<file path="config.mk">
export PLATFORM = ihp-sg13g2
export DESIGN_NAME = pixel_replication_stream
export DESIGN_NICKNAME = d
export VERILOG_FILES = /design/src/rtl/pixel_replication_stream.sv
export SDC_FILE = /design/constraint.sdc
export NUM_CORES = 1
export LEC_CHECK = 0
export BUFFER_PORTS_ARGS = -buffer_cell sg13g2_buf_4
export CAP_MARGIN = 25
export CORE_UTILIZATION = 45
export DETAILED_ROUTE_END_ITERATION = 12
export PLACE_DENSITY = 0.72
export SLEW_MARGIN = 20
export SYNTH_ARGS = -nofsm -noshare
export SYNTH_HDL_FRONTEND = slang
export SYNTH_SLANG_ARGS = --single-unit
</file>
<file path="constraint.sdc">
create_clock -name CLK -period 2.9 [get_ports CLK]
set_clock_uncertainty 0.05 [all_clocks]
set_input_delay 0.435 -clock CLK [delete_from_list [all_inputs] [get_ports CLK]]
set_output_delay 0.435 -clock CLK [all_outputs]
set_load 0.005 [all_outputs]
</file>
<file path="src/rtl/pixel_replication_stream.sv">
// Nearest-neighbour 2^s upscaler reading a 1-cycle-latency source RAM.
// Define PIXREP_LINE_BUF_EN to cache the first row of each replicated band.
module pixel_replication_stream #(
    parameter int IMG_WIDTH_IN  = 160,
    parameter int IMG_HEIGHT_IN = 120,
    parameter int PIXEL_W       = 8,
    parameter int ADDR_W        = 15,
    parameter int MAX_SHIFT     = 3,
    parameter int XW            = 11,
    parameter int YW            = 10
) (
    input  logic               CLK,
    input  logic               RESET_N,
    input  logic               START,
    input  logic [1:0]         SHIFT_FACTOR,
    output logic               R_EN,
    output logic [ADDR_W-1:0]  R_ADDR,
    input  logic [PIXEL_W-1:0] R_DATA,
    output logic [PIXEL_W-1:0] PIXEL_OUT,
    output logic [XW-1:0]      X_OUT_COORD,
    output logic [YW-1:0]      Y_OUT_COORD,
    output logic               OUT_VALID,
    input  logic               OUT_READY,
    output logic               FRAME_END,
    output logic               BUSY,
    output logic               DONE
);
    localparam int SXW = (IMG_WIDTH_IN > 1) ? $clog2(IMG_WIDTH_IN) : 1;
    localparam int SYW = (IMG_HEIGHT_IN > 1) ? $clog2(IMG_HEIGHT_IN) : 1;
    localparam logic [2:0] MAX_S = 3'((MAX_SHIFT > 3) ? 3 : MAX_SHIFT);
    localparam logic [SXW-1:0] X_LAST = SXW'(IMG_WIDTH_IN - 1);
    localparam logic [SYW-1:0] Y_LAST = SYW'(IMG_HEIGHT_IN - 1);

    typedef enum logic [2:0] {
        S_IDLE,
        S_RD,
        S_WT,
        S_EMIT,
        S_DONE
`ifdef PIXREP_LINE_BUF_EN
        , S_LB
`endif
    } state_t;

    state_t state_q, state_d;

    logic [1:0]     s_q, s_d;
    logic [SXW-1:0] src_x_q, src_x_d;
    logic [SYW-1:0] src_y_q, src_y_d;
    logic [2:0]     hrep_q, hrep_d;
    logic [2:0]     vrep_q, vrep_d;
    logic [XW-1:0]  x_d;
    logic [YW-1:0]  y_d;

    logic [2:0]        rep_max;
    logic              h_wrap;
    logic              row_wrap;
    logic              v_wrap;
    logic              last_beat;
    logic              last_d;
    logic [ADDR_W-1:0] addr_d;

    // Modulo-8 arithmetic makes 1<<3 wrap to 0, so s=3 yields 7.
    assign rep_max   = (3'd1 << s_q) - 3'd1;
    assign h_wrap    = (hrep_q == rep_max);
    assign row_wrap  = h_wrap && (src_x_q == X_LAST);
    assign v_wrap    = (vrep_q == rep_max);
    assign last_beat = row_wrap && v_wrap && (src_y_q == Y_LAST);

    assign last_d = (hrep_d == rep_max) && (vrep_d == rep_max)
                 && (src_x_d == X_LAST) && (src_y_d == Y_LAST);

    assign addr_d = ADDR_W'(src_y_d) * ADDR_W'(IMG_WIDTH_IN)
                  + ADDR_W'(src_x_d);

    always_comb begin
        state_d = state_q;
        s_d     = s_q;
        src_x_d = src_x_q;
        src_y_d = src_y_q;
        hrep_d  = hrep_q;
        vrep_d  = vrep_q;
        x_d     = X_OUT_COORD;
        y_d     = Y_OUT_COORD;
        case (state_q)
            S_IDLE: begin
                if (START) begin
                    state_d = S_RD;
                    s_d     = ({1'b0, SHIFT_FACTOR} > MAX_S)
                            ? MAX_S[1:0] : SHIFT_FACTOR;
                    src_x_d = '0;
                    src_y_d = '0;
                    hrep_d  = '0;
                    vrep_d  = '0;
                    x_d     = '0;
                    y_d     = '0;
                end
            end
            S_RD: state_d = S_WT;
            S_WT: state_d = S_EMIT;
`ifdef PIXREP_LINE_BUF_EN
            S_LB: state_d = S_EMIT;
`endif
            S_EMIT: begin
                if (OUT_READY) begin
                    x_d    = X_OUT_COORD + XW'(1);
                    hrep_d = hrep_q + 3'd1;
                    if (h_wrap) begin
                        hrep_d  = '0;
                        src_x_d = src_x_q + SXW'(1);
                        state_d = S_RD;
                        if (row_wrap) begin
                            src_x_d = '0;
                            x_d     = '0;
                            y_d     = Y_OUT_COORD + YW'(1);
                            vrep_d  = vrep_q + 3'd1;
                            if (v_wrap) begin
                                vrep_d  = '0;
                                src_y_d = src_y_q + SYW'(1);
                            end
                        end
`ifdef PIXREP_LINE_BUF_EN
                        // Rows after the first of a band come from the cache.
                        if (vrep_d != 3'd0) state_d = S_LB;
`endif
                        if (last_beat) state_d = S_DONE;
                    end
                end
            end
            S_DONE:  state_d = S_IDLE;
            default: state_d = S_IDLE;
        endcase
    end

`ifdef PIXREP_LINE_BUF_EN
    logic [PIXEL_W-1:0] line_buf [IMG_WIDTH_IN];

    always_ff @(posedge CLK) begin
        if (state_q == S_WT && vrep_q == 3'd0)
            line_buf[src_x_q] <= R_DATA;
    end
`endif

    always_ff @(posedge CLK or negedge RESET_N) begin
        if (!RESET_N) begin
            state_q     <= S_IDLE;
            s_q         <= '0;
            src_x_q     <= '0;
            src_y_q     <= '0;
            hrep_q      <= '0;
            vrep_q      <= '0;
            X_OUT_COORD <= '0;
            Y_OUT_COORD <= '0;
            R_EN        <= 1'b0;
            R_ADDR      <= '0;
            PIXEL_OUT   <= '0;
            OUT_VALID   <= 1'b0;
            FRAME_END   <= 1'b0;
            BUSY        <= 1'b0;
            DONE        <= 1'b0;
        end else begin
            state_q     <= state_d;
            s_q         <= s_d;
            src_x_q     <= src_x_d;
            src_y_q     <= src_y_d;
            hrep_q      <= hrep_d;
            vrep_q      <= vrep_d;
            X_OUT_COORD <= x_d;
            Y_OUT_COORD <= y_d;
            R_EN        <= (state_d == S_RD);
            if (state_d == S_RD) R_ADDR <= addr_d;
            if (state_q == S_WT) PIXEL_OUT <= R_DATA;
`ifdef PIXREP_LINE_BUF_EN
            if (state_q == S_LB) PIXEL_OUT <= line_buf[src_x_q];
`endif
            OUT_VALID   <= (state_d == S_EMIT);
            FRAME_END   <= (state_d == S_EMIT) && last_d;
            BUSY        <= (state_d != S_IDLE);
            DONE        <= (state_d == S_DONE);
        end
    end

endmodule
</file>
==> impl_metrics.toml, run 1 <==
[cells_and_area]
final_area_mm2 = 0.00959
insertedDiodeCount = 0
final_cell_mix = "dfrbpq_1, buf_4, nor2_1, buf_1, nand2_1"
fill_cells = 1026
syn_to_final_growth_pct = 14.1
fin_util_pct = 53.2
layout_commonest_cell = "dfrbpq_1"
fin_nets = 630
layout-drive-gt1-share_pct = 14.8

[global_route]
antenna_found_initial = 0
grt_pass1_wl_um = 25400
track_usage_pct = 7.42
grt_max_degree = 17
grt_overflow = 0
grt_pass1_vias = 4093

[power_and_ir_drop]
power.density_mw_per_mm2 = 388
leakage_nw = 582
ir_drop_uv = 4760

[worst_setup_path]
cp.required_ns = 3.06
worstSetupStartpointType = "flop"
cp-startpoint = "s_q[0]"
crit_fanout = 7
crit_type = "reg2reg"
reg2regPathDepth = 12
r2r_start = "s_q[0]"
cp-end-kind = "flop"
arrival_ns = 2.78

[drt]
route.metal3.wl_um = 6960
wire_per_inst_um = 25.8
vias_per_cell = 6.67
ant_nets = 0
drt_iter0_drc = 269
drc = 0
metal2_length_um = 8330
vias = 4138
wl_um = 16000
first_pass_iters = 5
metal4_length_um = 727

[floorplan]
initial_core_util_pct = 46.6
die_h_um = 172
core-area_mm2 = 0.0180
row_count = 35
num_io_pins = 63
die_w_um = 172
tap_cells = 0
die_area_mm2 = 0.0295

[synth]
synth_nets = 545
yosysSeqAreaShare_pct = 43.1
synth_seq_cells = 74
synth.avg_cell_area_um2 = 15.8
synth_warnings = 1
synthCells = 531
synth_area_mm2 = 0.00840
yosys_most_used_dff = "dfrbpq_1"
yosysUniqueCellTypes = 37

[place]
post-dp-hpwl_um = 12500
dp_slack_ns = 0.276
dpl_cell_area_mm2 = 0.00913
portBuffers = 62
gp_congestion = 0.484

[sta]
drv_fanout = 1
period_share_pct = 90.5
finalHoldViolCount = 0
drv_slew = 0
slew_headroom_pct = 83.2
finalSetupTns_ns = 0
fin_ws_ns = 0.277
rsz0062_at_grt = "false"
clock.fmax_mhz = 381
worst_pin_slew_ns = 0.420
min_period_ns = 2.62
setup_viol = 0

[clock_tree]
cts.sinks = 74
postCtsSetupBuffers = 0
path_clk_slew_ns = 0.03
cts-root-buf = "buf_4"
cts_inserted_buffers = 17
h-tree-depth = 4
cts_hold_buf = 0
insertion_delay_ns = 0.34
ctsResizeCount = 0
clk_path_buf_depth = 2
cts_tree = "done"

[outcome]
status = "complete, but fails checks"
violations = "fanout limit"

[worst_hold_path]
min_path_type = "in2reg"
hold_depth = 2
min_from = "SHIFT_FACTOR[1]"

[job]
drv_cap = 0
flip-flops by register name, indices dropped and copies added (netlist names), 2 cells and up:
name         flops
vrep_q           3
state_q          2
R_ADDR          15
Y_OUT_COORD     10
X_OUT_COORD     11
s_q              2
PIXEL_OUT        8
src_y_q          7
hrep_q           3
src_x_q          8
worst max-delay path, cell delays in order, from the launching register on:
cell and delay (ns):
dfrbpq_1 0.23, buf_1 0.15, o21ai_1 0.17, a221oi_1 0.34, a21o_1 0.20, and2_1 0.20
inv_2 0.11, mux2_1 0.15, a221oi_1 0.37, nand2b_1 0.12, a221oi_1 0.19, xnor2_1 0.13
a21oi_1 0.08
Yosys cell counts, types with 3 or more instances:
cell type | instances | share of area [%]
mux2_1 | 27 | 5.8
a21oi_1 | 27 | 2.9
buf_1 | 18 | 1.6
a21o_1 | 7 | 1.1
and2_1 | 19 | 2.1
nand2b_1 | 7 | 0.76
or4_1 | 4 | 0.69
nand4_1 | 12 | 1.6
a22oi_1 | 8 | 1.0
and4_1 | 8 | 1.4
nand3_1 | 31 | 3.3
nor4_1 | 3 | 0.39
buf_2 | 10 | 1.1
nand2_1 | 42 | 3.6
nor2b_1 | 15 | 1.6
o21ai_1 | 39 | 4.2
xnor2_1 | 16 | 2.8
or2_1 | 5 | 0.54
buf_4 | 12 | 2.1
nand3b_1 | 3 | 0.45
a221oi_1 | 20 | 3.5
inv_1 | 18 | 1.2
xor2_1 | 14 | 2.4
nor2_1 | 47 | 4.1
dfrbpq_1 | 74 | 43
nor3_1 | 12 | 1.3
or3_1 | 8 | 1.2
and3_1 | 9 | 1.4
buf_8 | 4 | 1.1
metal layers:
layer   share of wire (%)  up-vias  GRT usage, %
Metal5                  0        -             0
Metal4                4.5        0         0.492
Metal3                 43      118          11.5
Metal2                 52     1927          18.4
Metal1                  -     2093             -
logic make-up (layout without fill, tap and decap cells):
group,Yosys count,count (layout),share of synthesized area (%)
AO/OA/AOI/OAI,103,103,13.0
XOR/XNOR,30,30,5.18
buffers and inverters,66,155,7.56
flip-flops,74,74,43.1
multiplexers,27,27,5.83
AND/OR/NAND/NOR,231,231,25.3
layout make-up:
class | count | area, um2 | area share [%]
Multi-Input combinational cell | 391 | 4140 | 43.2
Inverter | 22 | 145 | 1.51
Timing Repair Buffer | 110 | 1250 | 13.0
Clock buffer | 17 | 392 | 4.09
Clock inverter | 6 | 32.7 | 0.341
Sequential cell | 74 | 3630 | 37.8
path summary, 6_finish.rpt:
path,to,slack [ns]
min in group asynchronous,src_x_q[0],0.26
worst max-delay path,R_ADDR[9],0.28
max in group asynchronous,X_OUT_COORD[3],1.80
worst min-delay path,s_q[1],0.24
worst max register to register,R_ADDR[9],0.28
worst min register to register,R_ADDR[0],0.24
per-stage QoR:
step	std cells	power, mW	hold slack [ns]
floorplan	531	2.61	0.225
global placement	593	3.00	0.237
finish	620	3.72	0.240
global route	620	3.92	0.199
detailed placement	593	3.03	0.236
CTS	616	3.75	0.226
report_power, final:
group	internal, mW	switching [mW]
combinational	0.534	0.550
clock	0.422	0.287
sequential	1.79	0.145
No activity file was read; power rests on OpenSTA's default activity.
==> inputs of run 2 (changes only) <==
--- a/config.mk
+++ b/config.mk
@@ -5,11 +5,12 @@
 export SDC_FILE = /design/constraint.sdc
 export NUM_CORES = 1
 export LEC_CHECK = 0
-export BUFFER_PORTS_ARGS = -buffer_cell sg13g2_buf_4
 export CAP_MARGIN = 25
 export CORE_UTILIZATION = 45
 export DETAILED_ROUTE_END_ITERATION = 12
-export PLACE_DENSITY = 0.72
+export DONT_BUFFER_PORTS = 1
+export GPL_TIMING_DRIVEN = 0
+export PLACE_DENSITY = 0.68
 export SLEW_MARGIN = 20
 export SYNTH_ARGS = -nofsm -noshare
 export SYNTH_HDL_FRONTEND = slang
==> run 2 against run 1 <==
  * The flow still finishes with violations (fanout limit)
  * Sequential power barely moved
  * Sequential cell count did not move
  * Combinational power decreased by 11%
  * Routed wire length is 2.6% higher
  * Die area did not move
  * Worst hold slack lost 0.082 ns
  * Non-clock buffer count is 35 lower
  * Critical endpoint is now R_ADDR[13]
  * Largest cell class unchanged
  * Highest routed layer unchanged
==> impl_metrics.toml, run 2 (same netlist as run 1, synthesis figures left out) <==
[outcome]
status = "complete, but fails checks"
violations = "fanout limit"

[place]
gp_congestion = 0.467
portBuffers = 0
post-dp-hpwl_um = 12300
dp_cells = 551

[floorplan]
initial_core_util_pct = 46.6
die_w_um = 172
num_io_pins = 63
die_area_mm2 = 0.0295
row_count = 35
die_h_um = 172
tap_cells = 0
core-area_mm2 = 0.0180

[cells_and_area]
layout_commonest_cell = "dfrbpq_1"
fin_util_pct = 50.3
regMostFlops = "R_ADDR"
final_cells = 585
layout-drive-gt1-share_pct = 10.8
syn_to_final_growth_pct = 8.01
top_regs = "R_ADDR: 15 flops, X_OUT_COORD: 11 flops, Y_OUT_COORD: 10 flops"
fin_nets = 595
largest_reg_flops = 15
final_cell_mix = "dfrbpq_1, nor2_1, nand2_1, buf_1, o21ai_1"
insertedDiodeCount = 0
fill_cells = 1027

[drt]
vias_per_cell = 6.74
route.metal3.wl_um = 7140
drc = 0
wl_um = 16400
drt_iter0_drc = 237
wire_per_inst_um = 28.1
metal4_length_um = 691
first_pass_iters = 4
vias = 3944
metal2_length_um = 8610
ant_nets = 0

[worst_setup_path]
arrival_ns = 2.88
crit_buf_inv = 7
critical_path.top_delay_family = "simple AND/OR/NAND/NOR gates"
worstSetupStartpointType = "flop"
crit_fanout = 8
cp.required_ns = 3.06
cp-end-kind = "flop"
worst_path_max_delay_cell = "dfrbpq_1"
slowest_delay_ns = 0.21
path_cells = "buf_4 > buf_2 > and3_1 > o21ai_1 > a21oi_2 > buf_4 > buf_2 > and2_1 > buf_4 > buf_2 > a21o_1 > a21oi_1 > or3_1 > a221oi_1 > and3_1 > buf_8 > and3_1 > or3_1"
crit_type = "reg2reg"

[sta]
slew_headroom_pct = 85.6
period_share_pct = 93.6
setup_viol = 0
drv_slew = 0
finalHoldViolCount = 0
clock.fmax_mhz = 368
drv_fanout = 1
worst_pin_slew_ns = 0.360
min_period_ns = 2.72
rsz0062_at_grt = "false"

[power_and_ir_drop]
power.density_mw_per_mm2 = 397
leakage_nw = 610
ir_drop_uv = 8060

[clock_tree]
h-tree-depth = 4
path_clk_slew_ns = 0.04
cts_tree = "done"
insertion_delay_ns = 0.33
clk_path_buf_depth = 2
cts.sinks = 74
cts_inserted_buffers = 17
cts-root-buf = "buf_4"

[global_route]
grt_pass1_wl_um = 25400
grt_overflow = 0
grt_max_degree = 75
track_usage_pct = 7.58
antenna_found_initial = 0
grt_pass1_vias = 3940

[worst_hold_path]
min_path_type = "in2async"

[job]
drv_cap = 0
[run 2: cell count changes in the layout (fill, tap and decap cells not counted)]
cell	change
buf_1	-5
nor4_1	-1
buf_8	+4
buf_2	+16
nor4_2	+1
buf_4	-50
[run 2: worst register-to-register path, stage delays in order (launching register included)]
cell and delay (ns):
dfrbpq_1 0.21, buf_4 0.11, buf_2 0.12, and3_1 0.13, o21ai_1 0.13, a21oi_2 0.11
buf_4 0.11, buf_2 0.14, and2_1 0.14, buf_4 0.11, buf_2 0.13, a21o_1 0.16
a21oi_1 0.12, or3_1 0.18, a221oi_1 0.20, and3_1 0.19, buf_8 0.08, and3_1 0.10
or3_1 0.08
[run 2: power breakdown]
part           internal, mW  switching (mW)
Clock                 0.421           0.293
Sequential             1.79           0.147
Combinational         0.429           0.527
Total                  2.64           0.966
[run 2: path summary, 6_finish.rpt]
path	endpoint	slack [ns]	start	depth (start not counted)
setup / recovery	R_ADDR[13]	0.18	s_q[1]	18
hold / removal	R_ADDR[13]	0.16	RESET_N	0
setup reg to reg	R_ADDR[13]	0.18	s_q[1]	18
hold reg to reg	X_OUT_COORD[10]	0.26	X_OUT_COORD[10]	1
max in group asynchronous	FRAME_END	2.59	RESET_N	0
min in group CLK	PIXEL_OUT[7]	0.18	R_DATA[7]	1
[run 2: metal layers]
metal   GRT usage (%)  vias up  share of wire, %
Metal5              0        -                 0
Metal3           11.6       90                43
Metal1              -     2026                 -
Metal4          0.677        0               4.2
Metal2           18.8     1828                52
[run 2: area by class of cell]
class                   count  area, um2  area share [%]
multi-input cells         391       4150            45.8
flip-flops and latches     74       3630            39.9
plain buffers              44        490            5.40
clock buffers              17        392            4.32
repair buffers             31        238            2.62
inverters                  22        145            1.60
clock inverters             6       32.7           0.360
[run 2: through the flow]
| stage | total power, mW | area [um2] | hold WS, ns | setup TNS (ns) | setup WS [ns] |
|---|---|---|---|---|---|
| after floorplan | 2.61 | 8400 | 0.225 | 0 | 0.547 |
| after global placement | 2.82 | 8400 | 0.260 | 0 | 0.247 |
| after detailed placement | 2.88 | 8550 | 0.260 | -0.374 | -0.131 |
| after CTS | 3.61 | 8980 | 0.166 | 0 | 0.0142 |
| after global routing | 3.81 | 9080 | 0.131 | 0 | 0.00298 |
| final | 3.60 | 9080 | 0.158 | 0 | 0.185 |
[run 2: repair_timing]
item	4_1_cts	5_1_grt
resized for setup	2	5
endpoints found under the setup margin	4	5
pin swaps	1	7
setup buffers	1	10
hold buffers	0	0
